$ cat src/rtl/ika2151_pkg.sv
// ---------------------------------------------------------------------------
// ika2151_pkg
// Shared definitions for the IKA2151 interval timer array.
//   timer_state_t   : per-channel FSM state encoding
//   MAX_TIMERS      : largest supported channel count
//   timer_params_ok : elaboration-time range check for the array parameters
// ---------------------------------------------------------------------------
package ika2151_pkg;

  typedef enum logic [1:0] {
    ST_IDLE  = 2'd0,
    ST_LOAD  = 2'd1,
    ST_COUNT = 2'd2,
    ST_DONE  = 2'd3
  } timer_state_t;

  localparam int MAX_TIMERS = 8;

  function automatic bit timer_params_ok(input int num_timers,
                                         input int cnt_width,
                                         input int prescale_width);
    return (num_timers >= 1) && (num_timers <= MAX_TIMERS) &&
           (cnt_width >= 1) && (prescale_width >= 1);
  endfunction

endpackage

$ cat src/rtl/ika2151_timer_ch.sv
// ---------------------------------------------------------------------------
// ika2151_timer_ch
// One interval-timer channel: run-edge detect, IDLE/LOAD/COUNT/DONE FSM,
// tick prescaler, up-counter with reload, overflow pulse and sticky flag.
// Ports:
//   i_EMUCLK        master clock, all state on rising edge
//   i_MRST          synchronous active-high reset
//   i_TICK          one-cycle timebase strobe
//   i_TEST_FASTCNT  every clock is a tick and the prescaler is bypassed
//   i_LOAD_VAL      reload value
//   i_PRESCALE      divider; p counts once per p+1 ticks
//   i_RUN           channel enable level
//   i_ONESHOT       stop in DONE after first overflow
//   i_IRQ_EN        overflow sets the flag
//   i_FLAG_RST      one-cycle flag clear
//   o_CNT           counter value
//   o_OVFL          one-cycle overflow pulse
//   o_FLAG          sticky overflow flag
// ---------------------------------------------------------------------------
module ika2151_timer_ch
  import ika2151_pkg::*;
#(
  parameter int CNT_WIDTH      = 10,
  parameter int PRESCALE_WIDTH = 4
) (
  input  logic                      i_EMUCLK,
  input  logic                      i_MRST,
  input  logic                      i_TICK,
  input  logic                      i_TEST_FASTCNT,
  input  logic [CNT_WIDTH-1:0]      i_LOAD_VAL,
  input  logic [PRESCALE_WIDTH-1:0] i_PRESCALE,
  input  logic                      i_RUN,
  input  logic                      i_ONESHOT,
  input  logic                      i_IRQ_EN,
  input  logic                      i_FLAG_RST,
  output logic [CNT_WIDTH-1:0]      o_CNT,
  output logic                      o_OVFL,
  output logic                      o_FLAG
);

  timer_state_t              state;
  logic [CNT_WIDTH-1:0]      cnt;
  logic [PRESCALE_WIDTH-1:0] pre;
  logic                      run_d;

  logic run_rise;
  logic pre_hit;
  logic step;
  logic wrap;

  // NOTE: every signal assigned in always_comb gets a value on every path,
  // otherwise synthesis infers a latch.
  always_comb begin
    run_rise = i_RUN & ~run_d;
    pre_hit  = (pre == i_PRESCALE);
    step     = 1'b0;
    if (state == ST_COUNT && i_RUN) begin
      step = i_TEST_FASTCNT | (i_TICK & pre_hit);
    end
    wrap = step & (&cnt);
  end

  always_ff @(posedge i_EMUCLK) begin
    // NOTE: reset is synchronous and covers every state register; a reset
    // mid-count abandons the count and clears the run history so that a
    // held-high i_RUN is treated as a fresh rising edge.
    if (i_MRST) begin
      state  <= ST_IDLE;
      cnt    <= '0;
      pre    <= '0;
      run_d  <= 1'b0;
      o_OVFL <= 1'b0;
      o_FLAG <= 1'b0;
    end else begin
      // NOTE: sequential state uses non-blocking assignments so every
      // register samples the pre-edge values of the others.
      run_d  <= i_RUN;
      o_OVFL <= wrap;

      // Set wins over a same-cycle clear.
      if (wrap && i_IRQ_EN) begin
        o_FLAG <= 1'b1;
      end else if (i_FLAG_RST) begin
        o_FLAG <= 1'b0;
      end

      unique case (state)
        ST_IDLE: begin
          if (run_rise) state <= ST_LOAD;
        end

        ST_LOAD: begin
          if (!i_RUN) begin
            state <= ST_IDLE;
          end else begin
            cnt   <= i_LOAD_VAL;
            pre   <= '0;
            state <= ST_COUNT;
          end
        end

        ST_COUNT: begin
          if (!i_RUN) begin
            // Pause: counter and prescaler keep their values.
            state <= ST_IDLE;
          end else if (i_TEST_FASTCNT) begin
            // Test mode steps every cycle; the prescaler is left untouched.
            cnt <= wrap ? i_LOAD_VAL : cnt + 1'b1;
            if (wrap && i_ONESHOT) state <= ST_DONE;
          end else if (i_TICK) begin
            if (pre_hit) begin
              pre <= '0;
              cnt <= wrap ? i_LOAD_VAL : cnt + 1'b1;
              if (wrap && i_ONESHOT) state <= ST_DONE;
            end else begin
              pre <= pre + 1'b1;
            end
          end
        end

        ST_DONE: begin
          if (!i_RUN) state <= ST_IDLE;
        end

        default: state <= ST_IDLE;
      endcase
    end
  end

  assign o_CNT = cnt;

endmodule

$ cat src/rtl/ika2151_timer_array.sv
// ---------------------------------------------------------------------------
// ika2151_timer_array
// NUM_TIMERS independent interval timers sharing one timebase tick and one
// active-low interrupt line.
// Ports:
//   i_EMUCLK, i_MRST        clock and synchronous active-high reset
//   i_TICK, i_TEST_FASTCNT  timebase strobe and fast-count test mode
//   i_LOAD_VAL, i_PRESCALE  packed per-channel reload and divider fields
//   i_RUN, i_ONESHOT, i_IRQ_EN, i_FLAG_RST  per-channel control bits
//   o_CNT                   packed per-channel counter values
//   o_OVFL, o_FLAG          per-channel overflow pulse and sticky flag
//   o_IRQ_n                 low while any flag is set
// ---------------------------------------------------------------------------
module ika2151_timer_array
  import ika2151_pkg::*;
#(
  parameter int NUM_TIMERS     = 2,
  parameter int CNT_WIDTH      = 10,
  parameter int PRESCALE_WIDTH = 4
) (
  input  logic                               i_EMUCLK,
  input  logic                               i_MRST,
  input  logic                               i_TICK,
  input  logic                               i_TEST_FASTCNT,
  input  logic [NUM_TIMERS*CNT_WIDTH-1:0]    i_LOAD_VAL,
  input  logic [NUM_TIMERS*PRESCALE_WIDTH-1:0] i_PRESCALE,
  input  logic [NUM_TIMERS-1:0]              i_RUN,
  input  logic [NUM_TIMERS-1:0]              i_ONESHOT,
  input  logic [NUM_TIMERS-1:0]              i_IRQ_EN,
  input  logic [NUM_TIMERS-1:0]              i_FLAG_RST,
  output logic [NUM_TIMERS*CNT_WIDTH-1:0]    o_CNT,
  output logic [NUM_TIMERS-1:0]              o_OVFL,
  output logic [NUM_TIMERS-1:0]              o_FLAG,
  output logic                               o_IRQ_n
);

  if (!timer_params_ok(NUM_TIMERS, CNT_WIDTH, PRESCALE_WIDTH)) begin : g_bad_params
    $error("ika2151_timer_array: parameter out of range");
  end

  for (genvar k = 0; k < NUM_TIMERS; k++) begin : g_ch
    ika2151_timer_ch #(
      .CNT_WIDTH      (CNT_WIDTH),
      .PRESCALE_WIDTH (PRESCALE_WIDTH)
    ) u_ch (
      .i_EMUCLK       (i_EMUCLK),
      .i_MRST         (i_MRST),
      .i_TICK         (i_TICK),
      .i_TEST_FASTCNT (i_TEST_FASTCNT),
      .i_LOAD_VAL     (i_LOAD_VAL[k*CNT_WIDTH +: CNT_WIDTH]),
      .i_PRESCALE     (i_PRESCALE[k*PRESCALE_WIDTH +: PRESCALE_WIDTH]),
      .i_RUN          (i_RUN[k]),
      .i_ONESHOT      (i_ONESHOT[k]),
      .i_IRQ_EN       (i_IRQ_EN[k]),
      .i_FLAG_RST     (i_FLAG_RST[k]),
      .o_CNT          (o_CNT[k*CNT_WIDTH +: CNT_WIDTH]),
      .o_OVFL         (o_OVFL[k]),
      .o_FLAG         (o_FLAG[k])
    );
  end

  // Open-drain style: line pulled low by any set flag.
  assign o_IRQ_n = ~|o_FLAG;

endmodule

$ cat config.mk
export PLATFORM = asap7
export DESIGN_NAME = ika2151_timer_array
export DESIGN_NICKNAME = d
export VERILOG_FILES = /design/src/rtl/ika2151_pkg.sv /design/src/rtl/ika2151_timer_ch.sv /design/src/rtl/ika2151_timer_array.sv
export SDC_FILE = /design/constraint.sdc
export NUM_CORES = 1
export LEC_CHECK = 0
export BUFFER_PORTS_ARGS = -buffer_cell BUFx2_ASAP7_75t_R
export CAP_MARGIN = 20
export CORE_AREA = 2 2 10.8 11
export CORNER = TC
export DETAILED_ROUTE_END_ITERATION = 8
export DIE_AREA = 0 0 12.8 13
export GPL_TIMING_DRIVEN = 1
export PLACE_DENSITY = 0.83
export RECOVER_POWER = 25
export SLEW_MARGIN = 20
export SYNTH_ARGS = -nofsm -noshare
export SYNTH_HDL_FRONTEND = slang
export SYNTH_SLANG_ARGS = --single-unit
$ cat constraint.sdc
# times in ps, capacitances in fF
create_clock -name i_EMUCLK -period 319 [get_ports i_EMUCLK]
set_input_delay 47.85 -clock i_EMUCLK [delete_from_list [all_inputs] [get_ports i_EMUCLK]]
set_output_delay 47.85 -clock i_EMUCLK [all_outputs]
set_load 2 [all_outputs]
## Word level (Yosys, flattened, before mapping)

Cells that the tools add are included.

- Reductions and logical operators: 22
- Mux-type cells: 50
- Eq/ne operators: 28
- Add/sub/neg operators: 4
- Bitwise gates (word level): 10

Operator list:

| kind | number |
|---|---|
| 2-to-1 mux 10 bit | 12 |
| 2-to-1 mux 4 bit | 10 |
| case mux 10 bit (2 select lines) | 2 |
| 2-to-1 mux 2 bit | 16 |
| adder 10 x 1 -> 10 bit (second input constant) | 2 |
| inequality test 2 bit (second input constant) | 10 |
| AND reduction 10 bit | 2 |
| AND reduction 5 bit | 4 |
| case mux 2 bit (4 select lines) | 2 |
| case mux 4 bit (2 select lines) | 2 |
| adder 4 x 1 -> 4 bit (second input constant) | 2 |
| == test 2 bit (second input constant) | 4 |
| == test 4 bit | 2 |
| inequality test 4 x 3 -> 1 bit (second input constant) | 2 |
| inequality test 4 bit (second input constant) | 2 |
| AND reduction 4 bit | 2 |
| nonzero test 2 bit | 4 |
| bitwise AND 1 bit | 6 |
| logical AND 1 bit | 6 |
| 2-to-1 mux 1 bit | 6 |
| inequality test 3 x 2 -> 1 bit (second input constant) | 2 |
| inequality test 3 bit (second input constant) | 2 |
| == test 2 x 1 -> 1 bit (second input constant) | 2 |
| logical NOT 2 bit | 2 |
| 5 further kinds | 8 |

- Flip-flop bits (word level): 38
- Input port bits: 40

## Longest topological paths before layout

- Word-level depth: 12
- Gate-level depth with buffers: 9
- Depth with buffers taken out: 6

## Modules after synthesis

Synthesis repeated with hierarchy kept, for this count alone.

- Cell total of the unflattened synthesis: 302
- Area total of the unflattened synthesis: 37.121 um2

Modules (own cells, without submodules):

| module | sequential area each (um2) | times used | cells each | area each (um2) |
|---|---|---|---|---|
| ika2151_timer_ch (g_ch[1].u_ch) | 5.540 | 1 | 152 | 19.289 |
| ika2151_timer_ch (g_ch[0].u_ch) | 5.540 | 1 | 149 | 17.686 |
| ika2151_timer_array | 0.000 | 1 | 1 | 0.146 |

## Worst setup path before layout

Ideal clock, no wire load.

- Path kind: reg-to-reg
- Start: reg g_ch[0].u_ch.cnt[3]
- End: reg g_ch[0].u_ch.cnt[5]
- Setup slack: 7.0 ps
- Setup time: 20.5 ps
- Buffers on the path: 1
- Arrival: 291.5 ps
- Stages on the path, launching flop included: 8
- Data required time: 298.5 ps
- Cell sequence: DFFHQNx1 OR5x1 OR3x1 AO211x2 NAND2x2 BUFx6f AO21x1 AND4x2

- Word-level cells in the longest chain between the ends: 8
- Elaborated cells between the ends (all ways): 9

Ends and longest elaborated chain:

| what | line | text |
|---|---|---|
| start, declared | ika2151_timer_ch.sv:42 | `logic [CNT_WIDTH-1:0] cnt;` |
| start signal, assigned | ika2151_timer_ch.sv:96 | `cnt <= i_LOAD_VAL;` |
| start signal, assigned | ika2151_timer_ch.sv:108 | `cnt <= wrap ? i_LOAD_VAL : cnt + 1'b1;` |
| start signal, assigned | ika2151_timer_ch.sv:113 | `cnt <= wrap ? i_LOAD_VAL : cnt + 1'b1;` |
| parallel branches: the longest is 2 deep, another holds adder 10 x 1 -> 10 bit | n/a |  |
| 2-to-1 mux 10 bit * | ika2151_timer_ch.sv:108, ika2151_timer_ch.sv:113 |  |
| 2-to-1 mux 10 bit | ika2151_timer_ch.sv:111 | `if (pre_hit) begin` |
| 2-to-1 mux 10 bit | ika2151_timer_ch.sv:110 | `end else if (i_TICK) begin` |
| 2-to-1 mux 10 bit * | ika2151_timer_ch.sv:106 | `end else if (i_TEST_FASTCNT) begin` |
| 2-to-1 mux 10 bit * | ika2151_timer_ch.sv:103 | `if (!i_RUN) begin` |
| case mux 10 bit (2 select lines) * | ika2151_timer_ch.sv:87 | `unique case (state)` |

Every way passes the cells marked *. The select of a mux whose other input is x is not followed.
A chain may end at the register's enable or synchronous reset.

## Final worst setup path

- Start: reg g_ch[0].u_ch.cnt[3]
- End: reg g_ch[0].u_ch.cnt[8]

The elaborated chain is that of the path after synthesis.

==> flow_summary.json <==
{
  "status": "finished clean",
  "clock_tree.buffer_depth": 2,
  "syn-num-nets": 348,
  "cts.clk_slew.worst_paths_ps": 39,
  "dpl-instance-area_um2": 43.8,
  "hold_violations": 0,
  "drv_cap": 0,
  "final_area_um2": 44.7,
  "worstPathArrival_ps": 359,
  "vias_per_cell": 6.75,
  "critPathMaxFanout": 12,
  "total_power_mw": 0.336,
  "cts_resized": 0,
  "vias": 3002,
  "rr_endpoint": "g_ch[0].u_ch.o_CNT[8]$_SDFFE_PP0P_",
  "syn_avg_cell_area_um2": 0.120,
  "dp_worst_setup_slack_ps": 8.25,
  "dr.first_iter.drc_count": 57,
  "reg2reg_from": "g_ch[0].u_ch.o_CNT[3]$_SDFFE_PP0P_",
  "clk_latency_ps": 55,
  "async_flop_share_pct": 0,
  "layoutNonFillerInstCount": 445,
  "drive_gt1_share_pct": 44.9,
  "synth.cell_area_um2": 37.1,
  "synth_cell_types": 35,
  "whs_ps": 9.70,
  "cts_buffers": 5,
  "grt-ovfl-total": 0,
  "yosysWarnings": 1,
  "ir_drop_v": 0.00227,
  "hold_path.class": "primary input to flop",
  "rsz0062_at_grt": "no",
  "skew_ps": 5.29,
  "synth_ff_type": "DFFHQNx1",
  "drc": 0,
  "io_buffers": 64,
  "synth_top_cells_by_area": "DFFHQNx1 30%, AND2x2 5.7%, AO21x1 5.2%",
  "grt_pass1_vias": 2895,
  "hp-start": "i_FLAG_RST[0]",
  "wl_per_cell_um": 1.82,
  "grt_max_degree": 16,
  "layout_setup_ws_ps": 7.66,
  "dp_hpwl_um": 662,
  "yosysTopAreaCell": "DFFHQNx1",
  "wl_um": 811,
  "synth_top_area_share_pct": 29.9,
  "die_area_um2": 166,
  "cts_tree": "done",
  "synth_commonest_cells": "42 x INVx1, 38 x DFFHQNx1, 24 x AND2x2",
  "grt_pass1_wl_um": 1330,
  "area_growth_pct": 20.4,
  "rows": 32,
  "die_y_um": 13,
  "fin_setup_tns_ps": 0,
  "grtUsageTotal_pct": 6.02,
  "cp_data_required_time_ps": 367,
  "cts_num_sinks": 38,
  "insertedDiodeCount": 0,
  "r2r_cells": 6,
  "crit_type": "flop to flop",
  "place_inst": 437,
  "clock.fmax_mhz": 3210,
  "cp-end-kind": "flop",
  "start_util_pct": 49.1,
  "finish.net_count": 420,
  "ys_ff_latch": 38,
  "period_needed_ps": 311,
  "drv_slew": 0,
  "maxSlewHeadroom_pct": 67.7,
  "yosysMostFrequentCell": "INVx1",
  "fin_util_pct": 59.1,
  "yosysSeqAreaShare_pct": 29.9,
  "worst_slew_pin_slew_ps": 103,
  "core_region_area_um2": 75.6,
  "cts-root-buf": "BUFx2",
  "whs_path_depth": 3,
  "syn_inst": 308,
  "htree_levels": 2,
  "leakagePower_nw": 42.1,
  "die_w_um": 12.8,
  "ios": 65,
  "rrSetupSlack_ps": 8,
  "hold_end": "g_ch[0].u_ch.o_FLAG$_SDFFE_PP0P_",
  "hold_buffers": 0,
  "gp_congestion": 0.560,
  "start_kind": "flop",
  "pwr_density_cell_mw_per_mm2": 7520,
  "drtPass1Iterations": 4,
  "cts_setup_buffers": 0,
  "finalSetupViolCount": 0,
  "postRouteAntennaNets": 0,
  "min_period_over_period_pct": 97.6
}
## placed cells by master, fill, tap and decap left out, drive strengths merged, types with 2 or more instances in the layout
cell	n
AO21	22
BUF	88
AO22	7
NOR2	14
XNOR2	11
AND4	6
AO221	2
XOR2	7
AOI21	8
AOI211	3
OAI21	4
OR4	5
AOI221	3
OA21	17
INV	43
AND3	13
OR3	20
OR2	4
DFFHQN	38
NAND2	14
OA211	13
OR5	5
AND2	25
AND5	4
## cell type report
cell class,count,area [µm²]
sequential,38,11.1
clock buffer,7,0.773
multi-input combinational,212,22.9
tap,64,1.87
clock inverter,1,0.0729
timing repair buffer,81,6.14
fill,427,30.9
inverter,42,1.84
## report_power, final
group,total [mW],internal [mW],switching (mW)
logic,0.0839,0.0431,0.0407
registers,0.159,0.151,0.00757
clock network,0.0930,0.0434,0.0496
total,0.336,0.238,0.0979
## flip-flops by register name (all words and copies together), names as in the netlist
register and count:
g_ch.u_ch.o_OVFL 2, g_ch.u_ch.state 4, g_ch.u_ch.o_FLAG 2, g_ch.u_ch.pre 8
g_ch.u_ch.run_d 2, g_ch.u_ch.o_CNT 20
## worst max-delay path: stages (launching register included)
cell      delay (ps)
DFFHQNx1          71
OR5x1             65
OR3x1             39
AO211x2           36
NAND2x2           31
AO22x1            33
OA211x2           26
## cells by family after synthesis
| family | Yosys count | share of synthesized area (%) |
|---|---|---|
| and+or+nand+nor | 112 | 28.5 |
| buffers and inverters | 58 | 8.41 |
| DFF | 38 | 29.9 |
| AOI/OAI and AO/OA | 82 | 25.5 |
| xor gates and xnor gates | 18 | 7.78 |
## worst max-delay path by stage
stage,depth (start not counted),start,slack (ps),to
4_1_cts,6,g_ch[0].u_ch.o_CNT[3]$_SDFFE_PP0P_,9,g_ch[0].u_ch.o_CNT[8]$_SDFFE_PP0P_
3_5_place_dp,6,g_ch[0].u_ch.o_CNT[3]$_SDFFE_PP0P_,8,g_ch[0].u_ch.o_CNT[8]$_SDFFE_PP0P_
5_1_grt,6,g_ch[0].u_ch.o_CNT[3]$_SDFFE_PP0P_,1,g_ch[0].u_ch.o_CNT[8]$_SDFFE_PP0P_
3_3_place_gp,6,g_ch[0].u_ch.o_CNT[3]$_SDFFE_PP0P_,12,g_ch[0].u_ch.o_CNT[8]$_SDFFE_PP0P_
6_report,6,g_ch[0].u_ch.o_CNT[3]$_SDFFE_PP0P_,8,g_ch[0].u_ch.o_CNT[8]$_SDFFE_PP0P_
2_1_floorplan,7,g_ch[0].u_ch.o_CNT[3]$_SDFFE_PP0P_,7,g_ch[0].u_ch.o_CNT[5]$_SDFFE_PP0P_
## metal layers
metal	wire length (µm)	track usage, %	vias up	share of wire, %
M1	-	-	1211	-
M2	306	13.0	1564	38
M3	371	11.5	186	46
M4	89	2.17	41	11
M5	43	2.80	0	5.3
M6	0	0	0	0
M7	0	0	-	0
No activity file was read; power rests on OpenSTA's default activity.
